==> src/rtl/prince_ti_pkg.sv <==
// Shared types and constants for the PRINCE threshold share pipeline stage.
// The optional TI_REFRESH_EN build adds share re-masking with fresh randomness at capture.
package prince_ti_pkg;

  localparam int NIB    = 16;
  localparam int W      = 4 * NIB;
  localparam int NSTAGE = 3;

  typedef logic [1:0]   stage_t;
  typedef logic [W-1:0] share_t;

  typedef struct packed {
    share_t s1;
    share_t s2;
    share_t s3;
    stage_t stage;
  } beat_t;

  localparam int BEAT_W = $bits(beat_t);

  // Occupancy of the skid buffer: nothing, main only, or main plus skid.
  typedef enum logic [1:0] {
    SK_EMPTY = 2'd0,
    SK_MAIN  = 2'd1,
    SK_BOTH  = 2'd2
  } skid_state_t;

  function automatic stage_t stage_next(input stage_t s);
    return (s == stage_t'(NSTAGE - 1)) ? stage_t'(0) : s + stage_t'(1);
  endfunction

endpackage

==> src/rtl/prince_ti_skid.sv <==
// Generic 2-entry valid/ready skid buffer: a main register drives the outputs,
// a skid register absorbs one beat while the main register is held.
module prince_ti_skid
  import prince_ti_pkg::*;
#(
  parameter int DW = 8
) (
  input  logic          clk,
  input  logic          rst_n,
  input  logic          i_clear,
  input  logic          i_valid,
  output logic          o_ready,
  input  logic [DW-1:0] i_data,
  output logic          o_valid,
  input  logic          i_ready,
  output logic [DW-1:0] o_data,
  output skid_state_t   o_state
);

  // Handshake: a beat moves on any cycle where valid && ready; a producer never
  // waits for ready before raising valid, and holds data stable while valid && !ready.
  skid_state_t   r_state;
  logic [DW-1:0] r_main;
  logic [DW-1:0] r_skid;
  logic          r_valid;
  logic          r_ready;
  logic          w_acc;
  logic          w_emit;

  assign w_acc  = i_valid && r_ready;
  assign w_emit = r_valid && i_ready;

  always_ff @(posedge clk or negedge rst_n) begin
    if (!rst_n) begin
      r_state <= SK_EMPTY;
      r_main  <= '0;
      r_skid  <= '0;
      r_valid <= 1'b0;
      r_ready <= 1'b1;
    end else if (i_clear) begin
      r_state <= SK_EMPTY;
      r_valid <= 1'b0;
      r_ready <= 1'b1;
    end else begin
      case (r_state)
        SK_EMPTY: begin
          if (w_acc) begin
            r_main  <= i_data;
            r_valid <= 1'b1;
            r_state <= SK_MAIN;
          end
        end
        SK_MAIN: begin
          if (w_acc && w_emit) begin
            r_main <= i_data;
          end else if (w_acc) begin
            r_skid  <= i_data;
            r_ready <= 1'b0;
            r_state <= SK_BOTH;
          end else if (w_emit) begin
            r_valid <= 1'b0;
            r_state <= SK_EMPTY;
          end
        end
        SK_BOTH: begin
          // in_ready is low here, so only the drain of the skid entry can happen.
          if (w_emit) begin
            r_main  <= r_skid;
            r_ready <= 1'b1;
            r_state <= SK_MAIN;
          end
        end
        default: begin
          r_state <= SK_EMPTY;
          r_valid <= 1'b0;
          r_ready <= 1'b1;
        end
      endcase
    end
  end

  assign o_ready = r_ready;
  assign o_valid = r_valid;
  assign o_data  = r_main;
  assign o_state = r_state;

  a_full_not_ready : assert property (@(posedge clk) disable iff (!rst_n)
    (r_state == SK_BOTH) |-> !r_ready);
  a_valid_matches_state : assert property (@(posedge clk) disable iff (!rst_n)
    r_valid == (r_state != SK_EMPTY));

endmodule

==> src/rtl/prince_ti_share_pipe.sv <==
// Registered three-share pipeline stage tagging each beat with its S-box decomposition stage.
// Define TI_REFRESH_EN to add the i_rnd port and re-mask the shares at capture.
module prince_ti_share_pipe
  import prince_ti_pkg::*;
(
  input  logic             clk,
  input  logic             rst_n,
  input  logic             i_clear,
  input  logic             i_in_valid,
  output logic             o_in_ready,
  input  logic [W-1:0]     i_in_s1,
  input  logic [W-1:0]     i_in_s2,
  input  logic [W-1:0]     i_in_s3,
`ifdef TI_REFRESH_EN
  input  logic [2*W-1:0]   i_rnd,
`endif
  output logic             o_out_valid,
  input  logic             i_out_ready,
  output logic [W-1:0]     o_out_s1,
  output logic [W-1:0]     o_out_s2,
  output logic [W-1:0]     o_out_s3,
  output logic [1:0]       o_out_stage
);

  stage_t      r_stage_cnt;
  beat_t       w_in_beat;
  beat_t       w_out_beat;
  logic        w_in_ready;
  logic        w_acc;
  skid_state_t w_dbg_state;

  assign w_acc = i_in_valid && w_in_ready && !i_clear;

  always_ff @(posedge clk or negedge rst_n) begin
    if (!rst_n) begin
      r_stage_cnt <= '0;
    end else if (i_clear) begin
      r_stage_cnt <= '0;
    end else if (w_acc) begin
      r_stage_cnt <= stage_next(r_stage_cnt);
    end
  end

`ifdef TI_REFRESH_EN
  logic [W-1:0] w_r0;
  logic [W-1:0] w_r1;

  assign w_r0 = i_rnd[W-1:0];
  assign w_r1 = i_rnd[2*W-1:W];

  // s3 absorbs both masks so the XOR of the three shares is unchanged.
  always_comb begin
    w_in_beat       = '0;
    w_in_beat.s1    = i_in_s1 ^ w_r0;
    w_in_beat.s2    = i_in_s2 ^ w_r1;
    w_in_beat.s3    = i_in_s3 ^ w_r0 ^ w_r1;
    w_in_beat.stage = r_stage_cnt;
  end
`else
  always_comb begin
    w_in_beat       = '0;
    w_in_beat.s1    = i_in_s1;
    w_in_beat.s2    = i_in_s2;
    w_in_beat.s3    = i_in_s3;
    w_in_beat.stage = r_stage_cnt;
  end
`endif

  prince_ti_skid #(
    .DW (BEAT_W)
  ) u_skid (
    .clk     (clk),
    .rst_n   (rst_n),
    .i_clear (i_clear),
    .i_valid (i_in_valid),
    .o_ready (w_in_ready),
    .i_data  (w_in_beat),
    .o_valid (o_out_valid),
    .i_ready (i_out_ready),
    .o_data  (w_out_beat),
    .o_state (w_dbg_state)
  );

  assign o_in_ready  = w_in_ready;
  assign o_out_s1    = w_out_beat.s1;
  assign o_out_s2    = w_out_beat.s2;
  assign o_out_s3    = w_out_beat.s3;
  assign o_out_stage = w_out_beat.stage;

  a_stage_in_range : assert property (@(posedge clk) disable iff (!rst_n)
    r_stage_cnt < stage_t'(NSTAGE));
  a_ready_tracks_skid : assert property (@(posedge clk) disable iff (!rst_n)
    w_in_ready == (w_dbg_state != SK_BOTH));

endmodule

==> config.mk <==
export PLATFORM = ihp-sg13g2
export DESIGN_NAME = prince_ti_share_pipe
export DESIGN_NICKNAME = d
export VERILOG_FILES = /design/src/rtl/prince_ti_pkg.sv /design/src/rtl/prince_ti_skid.sv /design/src/rtl/prince_ti_share_pipe.sv
export SDC_FILE = /design/constraint.sdc
export NUM_CORES = 1
export LEC_CHECK = 0
export BUFFER_PORTS_ARGS = -buffer_cell sg13g2_buf_2
export CAP_MARGIN = 20
export CORE_MARGIN = 20
export CORE_UTILIZATION = 59
export DETAILED_ROUTE_END_ITERATION = 10
export PLACE_DENSITY = 0.92
export SLEW_MARGIN = 20
export SYNTH_ARGS = -nofsm -noshare
export SYNTH_HDL_FRONTEND = slang
export SYNTH_SLANG_ARGS = --single-unit
export TNS_END_PERCENT = 10
==> constraint.sdc <==
create_clock -name clk -period 2.27 [get_ports clk]
set_input_delay 0.1135 -clock clk [delete_from_list [all_inputs] [get_ports clk]]
set_output_delay 0.1135 -clock clk [all_outputs]
set_load 0.02 [all_outputs]
Word level (Yosys, flattened, before mapping)
Index checks and enable logic that the tools add are counted.
W data, S select, Z words.
{"block": "op_classes", "add_sub_neg": 1, "n_eq_ne": 15, "mux": 25, "n_bitwise": 2, "n_reduce_logical": 13}
{"cell": "$mux W194", "count": 3}
{"cell": "$pmux W194 S3", "count": 1}
{"cell": "$mux W2", "count": 9}
{"cell": "$ne A3 B2 Y1 const B", "count": 4}
{"cell": "$reduce_and A4 Y1", "count": 3}
{"cell": "$reduce_and A5 Y1", "count": 2}
{"cell": "$mux W1", "count": 9}
{"cell": "$ne A2 B1 Y1 const B", "count": 3}
{"cell": "$ne A3 B3 Y1 const B", "count": 2}
{"cell": "$pmux W1 S3", "count": 2}
{"cell": "$pmux W2 S3", "count": 1}
{"cell": "$eq A2 B2 Y1 const B", "count": 2}
{"cell": "$logic_and A1 B1 Y1", "count": 4}
{"cell": "$ne A2 B2 Y1 const B", "count": 2}
{"cell": "$ne A4 B2 Y1 const B", "count": 1}
{"cell": "$reduce_bool A3 Y1", "count": 1}
{"cell": "$add A2 B1 Y2 const B", "count": 1}
{"cell": "$eq A2 B1 Y1 const B", "count": 1}
{"cell": "$logic_not A2 Y1", "count": 1}
{"cell": "$not A1 Y1", "count": 2}
{"cell": "$reduce_bool A2 Y1", "count": 1}
{"cell": "$logic_not A1 Y1", "count": 1}
{"block": "totals", "register_bits": 394, "in_bits": 197, "output_inout_bits": 196}

Depth between registers and ports, before layout
Gate-level depths: netlist of run 1.
{"block": "depth", "ltp_word": 6, "mapped_depth": 8, "mapped_depth_nobuf": 4}

By module
A second synthesis of run 1 with hierarchy kept.
{"block": "hier_totals", "hier_cells": 1081, "area_unflattened_um2": 31948.0}
{"mod": "prince_ti_skid", "instances": 1, "cells_per_inst": 1071, "area_per_inst_um2": 31772.0, "seq_area_each_um2": 19203.6}
{"mod": "prince_ti_share_pipe", "instances": 1, "cells_per_inst": 10, "area_per_inst_um2": 176.0, "seq_area_each_um2": 98.0}

Worst setup path before layout of run 1
Ideal clock, no wire load.
{"block": "synth_timing", "path_kind": "register to register", "from": "register u_skid.r_valid, in the netlist u_skid.o_valid", "to": "register u_skid.r_main[100], in the netlist u_skid.o_data[100]", "t_arrival_ps": 933, "required_ps": 2148, "slack_ps": 1215, "stages_incl_launch_ff": 8, "cell_sequence": "dfrbpq_1 > nand2_1 > nand2_1 > a21oi_1 > buf_4 > buf_16 > buf_8 > mux2_1"}
{"block": "synth_between", "elab_chain_cells": 4, "elab_cells_between_ends": 5}
{"item": "start, declared", "line_no": "prince_ti_skid.sv:25", "rtl": "logic r_valid;"}
{"item": "start signal, assigned", "line_no": "prince_ti_skid.sv:38", "rtl": "r_valid <= 1'b0;"}
{"item": "start signal, assigned", "line_no": "prince_ti_skid.sv:42", "rtl": "r_valid <= 1'b0;"}
{"item": "start signal, assigned", "line_no": "prince_ti_skid.sv:49", "rtl": "r_valid <= 1'b1;"}
{"item": "$logic_and A1 B1 Y1 *", "line_no": "prince_ti_skid.sv:31", "rtl": "assign w_emit = r_valid && i_ready;"}
{"item": "$logic_and A1 B1 Y1", "line_no": "prince_ti_skid.sv:54", "rtl": "if (w_acc && w_emit) begin"}
{"item": "$ne A2 B1 Y1 (no line)"}
{"item": "$reduce_and A5 Y1 (no line) *"}
{"item": "end signal, assigned", "line_no": "prince_ti_skid.sv:48", "rtl": "r_main <= i_data;"}
{"item": "end signal, assigned", "line_no": "prince_ti_skid.sv:55", "rtl": "r_main <= i_data;"}
{"item": "end signal, assigned", "line_no": "prince_ti_skid.sv:68", "rtl": "r_main <= r_skid;"}
{"item": "end, declared", "line_no": "prince_ti_skid.sv:23", "rtl": "logic [DW-1:0] r_main;"}
Mark *: on every way between the ends. The rest lies on a longest branch, timed or not.
A chain may end at the register's enable or synchronous reset.

Final worst setup path of run 1
{"block": "layout_timing", "from": "register u_skid.r_state[1], in the netlist u_skid.o_state[1]", "to": "register u_skid.r_skid[101]"}
{"block": "layout_between", "elab_chain_cells": 2}
{"item": "start, declared", "line_no": "prince_ti_skid.sv:22", "rtl": "skid_state_t r_state;"}
{"item": "start signal, assigned", "line_no": "prince_ti_skid.sv:35", "rtl": "r_state <= SK_EMPTY;"}
{"item": "start signal, assigned", "line_no": "prince_ti_skid.sv:41", "rtl": "r_state <= SK_EMPTY;"}
{"item": "start signal, assigned", "line_no": "prince_ti_skid.sv:50", "rtl": "r_state <= SK_MAIN;"}
{"item": "$eq A2 B1 Y1", "line_no": "prince_ti_skid.sv:45", "rtl": "case (r_state)"}
{"item": "$reduce_and A4 Y1 (no line)"}
{"item": "end signal, assigned", "line_no": "prince_ti_skid.sv:57", "rtl": "r_skid <= i_data;"}
{"item": "end, declared", "line_no": "prince_ti_skid.sv:24", "rtl": "logic [DW-1:0] r_skid;"}
Every way passes these cells.

==> results.toml, run 1 <==
[pwr]
powerDensity_nw_per_um2 = 624.9
leakagePower_uw = 1.184
ir_worst_vdd_v = 0.005443

[clock_network]
cts.sinks = 394
clk_path_buf_depth = 3
cts-htree-levels = 3
cts-buffers-inserted = 59
clkTransAtPathRegs_ns = 0.03
cts_setup_buffers = 0
clock_latency_ns = 0.33
cts-root-buf = "buf_8"
cts_tree = "built"

[logic_synthesis]
syn_avg_cell_area_um2 = 29.15
synthXorXnorAreaFrac_pct = 0.04606
synthesis.area_um2 = 31510
ys_ff_latch = 394
synth_compound_area_share_pct = 0.3455
synth-simple-area-share_pct = 0.5700
netlist_instances = 1081
synth_comb_area_leader = "multiplexers"
synth_warnings = 1
muxShareOfSynthArea_pct = 33.51
synthFlopType = "dfrbpq_1"
synth_nets = 1278
yosysSeqAreaShare_pct = 61.25
yosysUniqueCellTypes = 22

[critical_path]
crit_buf_inv = 4
cpLargestDelayFamily = "buffers and inverters"
crit_chain = "nand2b_2, nor2_2, nand4_1, buf_2, buf_1, buf_1, buf_1, mux2_1"
start_kind = "flop"
path_max_fanout = 8
rr_worst_depth = 8
cp.depth = 8
critical_path_class = "reg2reg"
arrival_ns = 1.82
cp_slowest_cell = "buf_1"
cpMostUsedCell = "buf_1"
end_kind = "flop"
max_stage_delay_ns = 0.21
cp_data_required_time_ns = 2.47

[place]
gp_congestion = 0.5684
portBuffers = 392
place_ws_ns = 0.6723
hpwl_mm = 49.68

[sta]
setup_viol = 0
timing.hold.ws_ns = 0.05339
fin_crit_sh_pct = 71.32
timing.final.max_slew_violations = 0
rsz0062_at_grt = "false"
drv_fanout = 0
slew_headroom_pct = 88.53
hold_violations = 0
clock.fmax_ghz = 0.6177
tns_ns = 0
min_period_ns = 1.619
tightest_slew_ns = 0.2875
skew_ns = 0.01379
setup_slack_ns = 0.6511

[worst_hold_path]
min_path_cells = 2
hold_class = "in2reg"

[floorplan]
core_region_area_um2 = 52360
rows = 60
taps = 0
ioPinCount = 393
die_area_um2 = 73500
start_util_pct = 60.18
dieWidth_um = 271.1
die_y_um = 271.1

[final_layout]
n_fill_cell = 1533
syn2layout_area_growth_pct = 30.40
layout.nets = 2028
num_antenna_cells = 0
drive_above_1_share_pct = 26.63

[drt]
routed_wl_mm = 78.51
wl_per_cell_um = 42.76
first_pass_iters = 5
drc = 0
drtAntennaViolNets = 0
drt_iter0_drc = 929
via_per_inst = 6.883
num_vias = 12640

[grt]
grt_max_degree = 9
grt-ovfl-total = 0
grt_pass1_wl_mm = 112.4
grt_antenna_before_repair = 1
first_global_vias = 12980
grt_use_total_pct = 13.54

[flow_run]
cap_violations = 0

[status]
outcome = "complete, no violations"
[power breakdown]
| group | internal [uW] | switching (uW) |
|---|---|---|
| sequential | 13400 | 1290 |
| clock | 3910 | 2120 |
| combinational | 2690 | 2270 |
| total | 20000 | 5690 |
[worst paths after layout]
path | from | endpoint | slack [ns]
worst min-delay path | i_in_s1[42] | u_skid.r_skid[172]$_DFFE_PN0P_ | 0.05
worst min register to register | u_skid.o_data[175]$_DFFE_PN0P_ | u_skid.o_data[175]$_DFFE_PN0P_ | 0.31
worst max register to register | u_skid.o_state[1]$_DFFE_PN0P_ | u_skid.r_skid[101]$_DFFE_PN0P_ | 0.65
min in group asynchronous | rst_n | u_skid.r_skid[90]$_DFFE_PN0P_ | 0.27
worst max-delay path | u_skid.o_state[1]$_DFFE_PN0P_ | u_skid.r_skid[101]$_DFFE_PN0P_ | 0.65
max in group asynchronous | rst_n | u_skid.o_data[187]$_DFFE_PN0P_ | 1.35
[repair_timing]
item                      CTS  global route
hold buffers              192             1
gates resized for setup     0             0
hold endpoints to repair  194             1
[registers in the layout (all words and copies together), names as in the netlist]
name / cells
u_skid.o_ready: 1
r_stage_cnt: 2
u_skid.o_state: 2
u_skid.o_data: 194
u_skid.r_skid: 194
u_skid.o_valid: 1
[through the flow]
| stage | std cells | instance area [um2] | util (%) | total power (uW) |
|---|---|---|---|---|
| after floorplan | 1081 | 31510 | - | 17100 |
| after global placement | 1577 | 35140 | 67.11 | 18840 |
| after detailed placement | 1577 | 35140 | 67.11 | 19100 |
| after CTS | 1835 | 41070 | 78.44 | 25290 |
| after global routing | 1836 | 41090 | 78.47 | 26340 |
| final | 1836 | 41090 | 78.47 | 25680 |
[final cells by class]
type	instances	area, um2	share of cell area, %
clock buffer	66	2798	6.809
inverter	5	27.22	0.06623
multi-input combinational	613	10860	26.44
sequential	394	19300	46.97
timing repair buffer	758	8101	19.72
[synthesized netlist by cell type (all sizes together) (3+ instances only)]
cell type    n  area [um2]
a21oi        6       54.43
buf         69        1319
dfrbpq     394       19300
inv          5       27.22
mux2       582       10560
nand2        4       29.03
nand2b       4       47.17
nor2         5       39.92
nor3         4       43.55
o21ai        3       27.22
[logic make-up after synthesis]
logic type	Yosys count
flip-flops	394
AO/OA/AOI/OAI	11
XOR/XNOR	1
buffers and inverters	74
AND/OR/NAND/NOR	19
multiplexers	582
[layer usage]
metal	global-route usage, %	wire (um)	vias up
Metal4	1.166	4659	4
Metal5	0	9	-
Metal3	17.27	29000	540
Metal1	-	-	5729
Metal2	38.16	44840	6364
[cell usage in the layout, fill, tap and decap left out]
cell type,instances
nor3_2,1
xor2_1,1
buf_4,3
dlygate4sd3_1,193
and2_1,1
a21o_1,1
mux2_1,582
nand2_1,4
nor2_2,1
buf_1,146
buf_2,411
buf_16,57
nand2b_1,2
buf_8,14
a21oi_1,6
nor2_1,4
inv_1,5
a221oi_1,1
o21ai_1,3
nand2b_2,2
nand4_1,1
nor3_1,3
dfrbpq_1,394
Note: power is estimated with default switching activity, not from simulation.
==> inputs of run 2 (changes only) <==
--- a/config.mk
+++ b/config.mk
@@ -5,12 +5,13 @@
 export SDC_FILE = /design/constraint.sdc
 export NUM_CORES = 1
 export LEC_CHECK = 0
+export ABC_AREA = 1
 export BUFFER_PORTS_ARGS = -buffer_cell sg13g2_buf_2
 export CAP_MARGIN = 20
 export CORE_MARGIN = 20
-export CORE_UTILIZATION = 59
+export CORE_UTILIZATION = 50
 export DETAILED_ROUTE_END_ITERATION = 10
-export PLACE_DENSITY = 0.92
+export PLACE_DENSITY = 0.82
 export SLEW_MARGIN = 20
 export SYNTH_ARGS = -nofsm -noshare
 export SYNTH_HDL_FRONTEND = slang
==> constraint.sdc (replaced) <==
create_clock -name clk -period 1.3 [get_ports clk]
set_input_delay 0.065 -clock clk [delete_from_list [all_inputs] [get_ports clk]]
set_output_delay 0.065 -clock clk [all_outputs]
set_load 0.02 [all_outputs]
==> run 2 against run 1 <==
Critical path type is now in2reg. Synthesized cell count increased by 78%. Critical path depth increased by 3. Via count increased by 33%. Total power increased by 94%. Design area increased by 8.4%.
==> results.toml, run 2 <==
[pwr]
ir_worst_vdd_v = 0.01307
powerDensity_nw_per_um2 = 1118
leakagePower_uw = 1.771

[critical_path]
end_kind = "flop"
arrival_ns = 1.51
critical_path_class = "in2reg"
start_kind = "input port"
path_max_fanout = 8
cp_data_required_time_ns = 1.51

[sta]
clock.fmax_ghz = 0.7709
fin_crit_sh_pct = 99.79
min_period_ns = 1.297
rsz0062_at_grt = "true"
slew_headroom_pct = 87.85
tns_ns = 0
setup_viol = 0
skew_ns = 0.01355
timing.hold.ws_ns = 0.1214
setup_slack_ns = 0.002778
drv_fanout = 0
hold_violations = 0
timing.final.max_slew_violations = 0
tightest_slew_ns = 0.3047

[drt]
wl_per_cell_um = 29.98
drc = 0
first_pass_iters = 5
routed_wl_mm = 83.40
num_vias = 16800
drtAntennaViolNets = 0
via_per_inst = 6.037
drt_iter0_drc = 1037

[place]
place_ws_ns = -0.04830
portBuffers = 392
gp_congestion = 0.5789
hpwl_mm = 57.15
dp_cells = 2516

[logic_synthesis]
synth_nets = 2122
synthTopCellsByArea = "dfrbpq_1, nor2_1, a21oi_1"
synthesis.area_um2 = 33700
yosysSeqAreaShare_pct = 57.28
synth_warnings = 1
yosysUniqueCellTypes = 22
synth_top_cell_by_area = "dfrbpq_1"
syn_avg_cell_area_um2 = 17.50
synth.most_common_cell = "nor2_1"
synthFlopType = "dfrbpq_1"
yosys-top-cells-count = "nor2_1, dfrbpq_1, a21oi_1"
ys_ff_latch = 394
netlist_instances = 1925
synth_top_area_share_pct = 57.28

[floorplan]
die_y_um = 299.6
rows = 67
ioPinCount = 393
core_region_area_um2 = 65650
start_util_pct = 51.33
die_area_um2 = 89760
dieWidth_um = 299.6
taps = 0

[flow_run]
cap_violations = 0

[clock_network]
cts.sinks = 394
cts-buffers-inserted = 59
clock_latency_ns = 0.35
cts-htree-levels = 3
cts-root-buf = "buf_8"
clkTransAtPathRegs_ns = 0.03
cts_tree = "built"
clk_path_buf_depth = 3

[grt]
first_global_vias = 16630
grt_max_degree = 9
grt_pass1_wl_mm = 124.6
grt-ovfl-total = 0
grt_use_total_pct = 11.80
grt_antenna_before_repair = 0

[final_layout]
layout.nets = 2974
layout_common_cells = "buf_2, nor2_1, dfrbpq_1, a21oi_1, buf_1"
final_cells = 2782
final_common_cell = "buf_2"
syn2layout_area_growth_pct = 32.22
n_fill_cell = 2747
num_antenna_cells = 0
drive_above_1_share_pct = 30.23

[worst_hold_path]
hold_class = "in2reg"

[status]
outcome = "complete, no violations"
==> run 2: cells by family after synthesis <==
group / count (synthesis) / synth area share, %
AO/OA/AOI/OAI: 589 / 18.68
buffers and inverters: 330 / 9.654
flip-flops: 394 / 57.28
AND/OR/NAND/NOR: 612 / 14.39
==> run 2: layout make-up <==
cell class                      count  area, um2  area share (%)
Timing Repair Buffer              922      10180           22.84
Sequential cell                   394      19300           43.33
Inverter                          199       1087           2.439
Multi-Input combinational cell   1201      11190           25.11
Clock buffer                       66       2798           6.280
==> run 2: per-stage QoR <==
step / power, uW / utilization [%] / cell area [um2]
floorplan: 33490 / - / 33700
global placement: 37550 / 58.17 / 38190
detailed placement: 38150 / 58.18 / 38190
CTS: 48950 / 67.28 / 44170
global route: 51690 / 67.87 / 44550
finish: 49810 / 67.87 / 44550
==> run 2: critical path: stages <==
cell and delay [ns]:
dlygate4sd3_1 0.39, buf_2 0.12, nor2_2 0.10, nand2_2 0.09, a22oi_1 0.16, buf_4 0.17, buf_8 0.09, buf_8 0.08
buf_1 0.10, nor2_1 0.04, a21oi_1 0.10
==> run 2: path summary, 6_finish.rpt <==
check                                                 end  depth (start not counted)  slack, ns                      startpoint
max                         u_skid.o_data[52]$_DFFE_PN0P_                         11      0.003                         i_clear
min                            r_stage_cnt[1]$_DFFE_PN0P_                          5       0.12                      i_in_valid
max reg2reg                 u_skid.o_data[52]$_DFFE_PN0P_                          9       0.03   u_skid.o_state[0]$_DFFE_PN0P_
min reg2reg                u_skid.r_skid[107]$_DFFE_PN0P_                          2       0.29  u_skid.r_skid[107]$_DFFE_PN0P_
max in group asynchronous   u_skid.o_data[27]$_DFFE_PN0P_                          5       0.27                           rst_n
min in group asynchronous  u_skid.o_data[157]$_DFFE_PN0P_                          2       0.38                           rst_n
==> run 2: what timing repair did <==
| action | CTS | global route |
|---|---|---|
| endpoints found under the setup margin | 11 | 233 |
| endpoints found under the hold margin | 348 | 0 |
| setup buffers | 0 | 6 |
| hold buffers | 194 | 0 |
| gates resized for setup | 4 | 76 |
| pin swaps | 0 | 5 |
| gates cloned | 0 | 0 |
==> run 2: power breakdown <==
group	total (uW)	internal, uW	switching [uW]
Sequential	25900	23900	2030
Combinational	13500	5530	7930
Clock	10400	6830	3610
==> run 2: per-layer routing <==
layer	global-route usage [%]	routed length [um]	up-vias
Metal5	0	77	-
Metal4	0.7610	4081	8
Metal3	17.31	34490	608
Metal2	30.64	44740	7953
Metal1	-	-	8227
==> inputs of run 3 (changes only) <==
--- a/config.mk
+++ b/config.mk
@@ -5,13 +5,12 @@
 export SDC_FILE = /design/constraint.sdc
 export NUM_CORES = 1
 export LEC_CHECK = 0
-export ABC_AREA = 1
 export BUFFER_PORTS_ARGS = -buffer_cell sg13g2_buf_2
 export CAP_MARGIN = 20
 export CORE_MARGIN = 20
 export CORE_UTILIZATION = 50
 export DETAILED_ROUTE_END_ITERATION = 10
-export PLACE_DENSITY = 0.82
+export PLACE_DENSITY = 0.83
 export SLEW_MARGIN = 20
 export SYNTH_ARGS = -nofsm -noshare
 export SYNTH_HDL_FRONTEND = slang
==> run 3 against run 2 <==
Fmax grew 3.9%. Clock skew shrank 0.00088 ns. Global-route usage shrank 1.3 points. Total power shrank 11%. Via count shrank 29%. Count of clock-buffer cells in the layout is the same. Core utilization grew 0.24 points. First-iteration DRC count shrank 34%. Largest cell class unchanged.
==> results.toml, run 3 (synthesis results as in run 1) <==
[status]
outcome = "complete, no violations"

[place]
place_ws_ns = -0.2489
gp_congestion = 0.5748
portBuffers = 392
hpwl_mm = 48.56
place_area_um2 = 35890
dp_cells = 1608

[worst_hold_path]
hold_class = "in2reg"
min_to = "u_skid.o_ready$_DFFE_PN1P_"
min_from = "i_in_valid"
min_path_cells = 4

[critical_path]
rr_worst_depth = 8
ff2ff_setup_slack_ns = 0.05
r2r-end = "u_skid.o_data[154]$_DFFE_PN0P_"
cp_data_required_time_ns = 1.51
end_kind = "flop"
arrival_ns = 1.45
critical_path_class = "reg2reg"
r2r_start = "u_skid.o_state[1]$_DFFE_PN0P_"
start_kind = "flop"
path_max_fanout = 8

[sta]
min_period_ns = 1.248
timing.final.max_slew_violations = 0
skew_ns = 0.01266
clock.fmax_ghz = 0.8010
slew_headroom_pct = 88.88
hold_violations = 0
tns_ns = 0
tightest_slew_ns = 0.2787
setup_viol = 0
drv_fanout = 0
fin_crit_sh_pct = 96.04
setup_slack_ns = 0.05154

[floorplan]
rows = 65
die_y_um = 291.0
dieWidth_um = 291.0
core_region_area_um2 = 61560
die_area_um2 = 84700
ioPinCount = 393
start_util_pct = 51.18
taps = 0

[final_layout]
fin_area_um2 = 41930
final_common_cell = "mux2_1"
layout.nets = 2061
syn2layout_area_growth_pct = 33.08
layout_common_cells = "mux2_1, buf_2, dfrbpq_1, dlygate4sd3_1, buf_1"
final_core_util_pct = 68.12
num_antenna_cells = 0
drive_above_1_share_pct = 30.23
final_cells = 1869

[drt]
via_per_inst = 6.351
drc = 0
num_vias = 11870
first_pass_iters = 5
routed_wl_mm = 70.10
drtAntennaViolNets = 0
wl_per_cell_um = 37.51
drt_iter0_drc = 688

[clock_network]
cts-buffers-inserted = 59
cts.sinks = 394
cts_tree = "built"
clock_latency_ns = 0.33
cts-htree-levels = 3
cts-root-buf = "buf_8"
clkTransAtPathRegs_ns = 0.03
clk_path_buf_depth = 3

[pwr]
ir_worst_vdd_v = 0.01700
leakagePower_uw = 1.697
powerDensity_nw_per_um2 = 1058

[grt]
grt_use_total_pct = 10.52
grt_antenna_before_repair = 0
grt-ovfl-total = 0
grt_pass1_wl_mm = 103.2
first_global_vias = 12760
grt_max_degree = 9

[flow_run]
cap_violations = 0
-- run 3: per-layer routing --
layer / GRT usage (%) / routed length [um]
Metal5: 0 / 0
Metal4: 0.5719 / 2414
Metal3: 14.62 / 27280
Metal2: 28.42 / 40400
-- run 3: worst max path at each step --
stage | start | end | slack [ns] | cells after the start
finish | u_skid.o_state[1]$_DFFE_PN0P_ | u_skid.o_data[154]$_DFFE_PN0P_ | 0.05 | 8
global route | u_skid.o_valid$_DFFE_PN0P_ | u_skid.o_data[154]$_DFFE_PN0P_ | -0.02 | 8
CTS | u_skid.o_state[1]$_DFFE_PN0P_ | u_skid.r_skid[126]$_DFFE_PN0P_ | 0.0009 | 7
detailed placement | u_skid.o_state[1]$_DFFE_PN0P_ | u_skid.o_data[159]$_DFFE_PN0P_ | -0.25 | 8
global placement | u_skid.o_state[1]$_DFFE_PN0P_ | u_skid.o_data[124]$_DFFE_PN0P_ | 0.06 | 7
floorplan | u_skid.o_valid$_DFFE_PN0P_ | u_skid.o_data[100]$_DFFE_PN0P_ | 0.24 | 7
-- run 3: worst max-delay path, cell delays in order, from the launching register on --
cell      delay (ns)
dfrbpq_2        0.20
nand2b_2        0.14
nor3_2          0.11
a21oi_2         0.12
buf_8           0.12
buf_8           0.08
buf_4           0.11
buf_2           0.11
mux2_1          0.14
-- run 3: layout make-up --
type / count / area (um2)
Clock buffer: 66 / 2798
Fill cell: 2357 / 19630
Inverter: 5 / 27.22
Multi-Input combinational cell: 613 / 10880
Sequential cell: 394 / 19310
Timing Repair Buffer: 791 / 8929
-- run 3: what timing repair did --
action / CTS / global route
pin swaps: 1 / 0
gates cloned: 0 / 0
setup buffers: 0 / 1
hold buffers: 194 / 0
gates resized for setup: 6 / 9
endpoints found under the setup margin: 41 / 155
hold endpoints to repair: 276 / 0
-- run 3: power by group --
| part | total [uW] | internal [uW] | switching [uW] |
|---|---|---|---|
| Clock | 10400 | 6830 | 3540 |
| Combinational | 8600 | 4860 | 3750 |
| Sequential | 25400 | 23400 | 2020 |
| Total | 44400 | 35100 | 9300 |
-- run 3: through the flow --
| stage | total power, uW | hold WS, ns |
|---|---|---|
| floorplan | 29850 | 0.1523 |
| global placement | 33110 | 0.2559 |
| detailed placement | 33440 | 0.2673 |
| CTS | 44160 | 0.01033 |
| global route | 45760 | 0.002708 |
| finish | 44370 | 0.04715 |
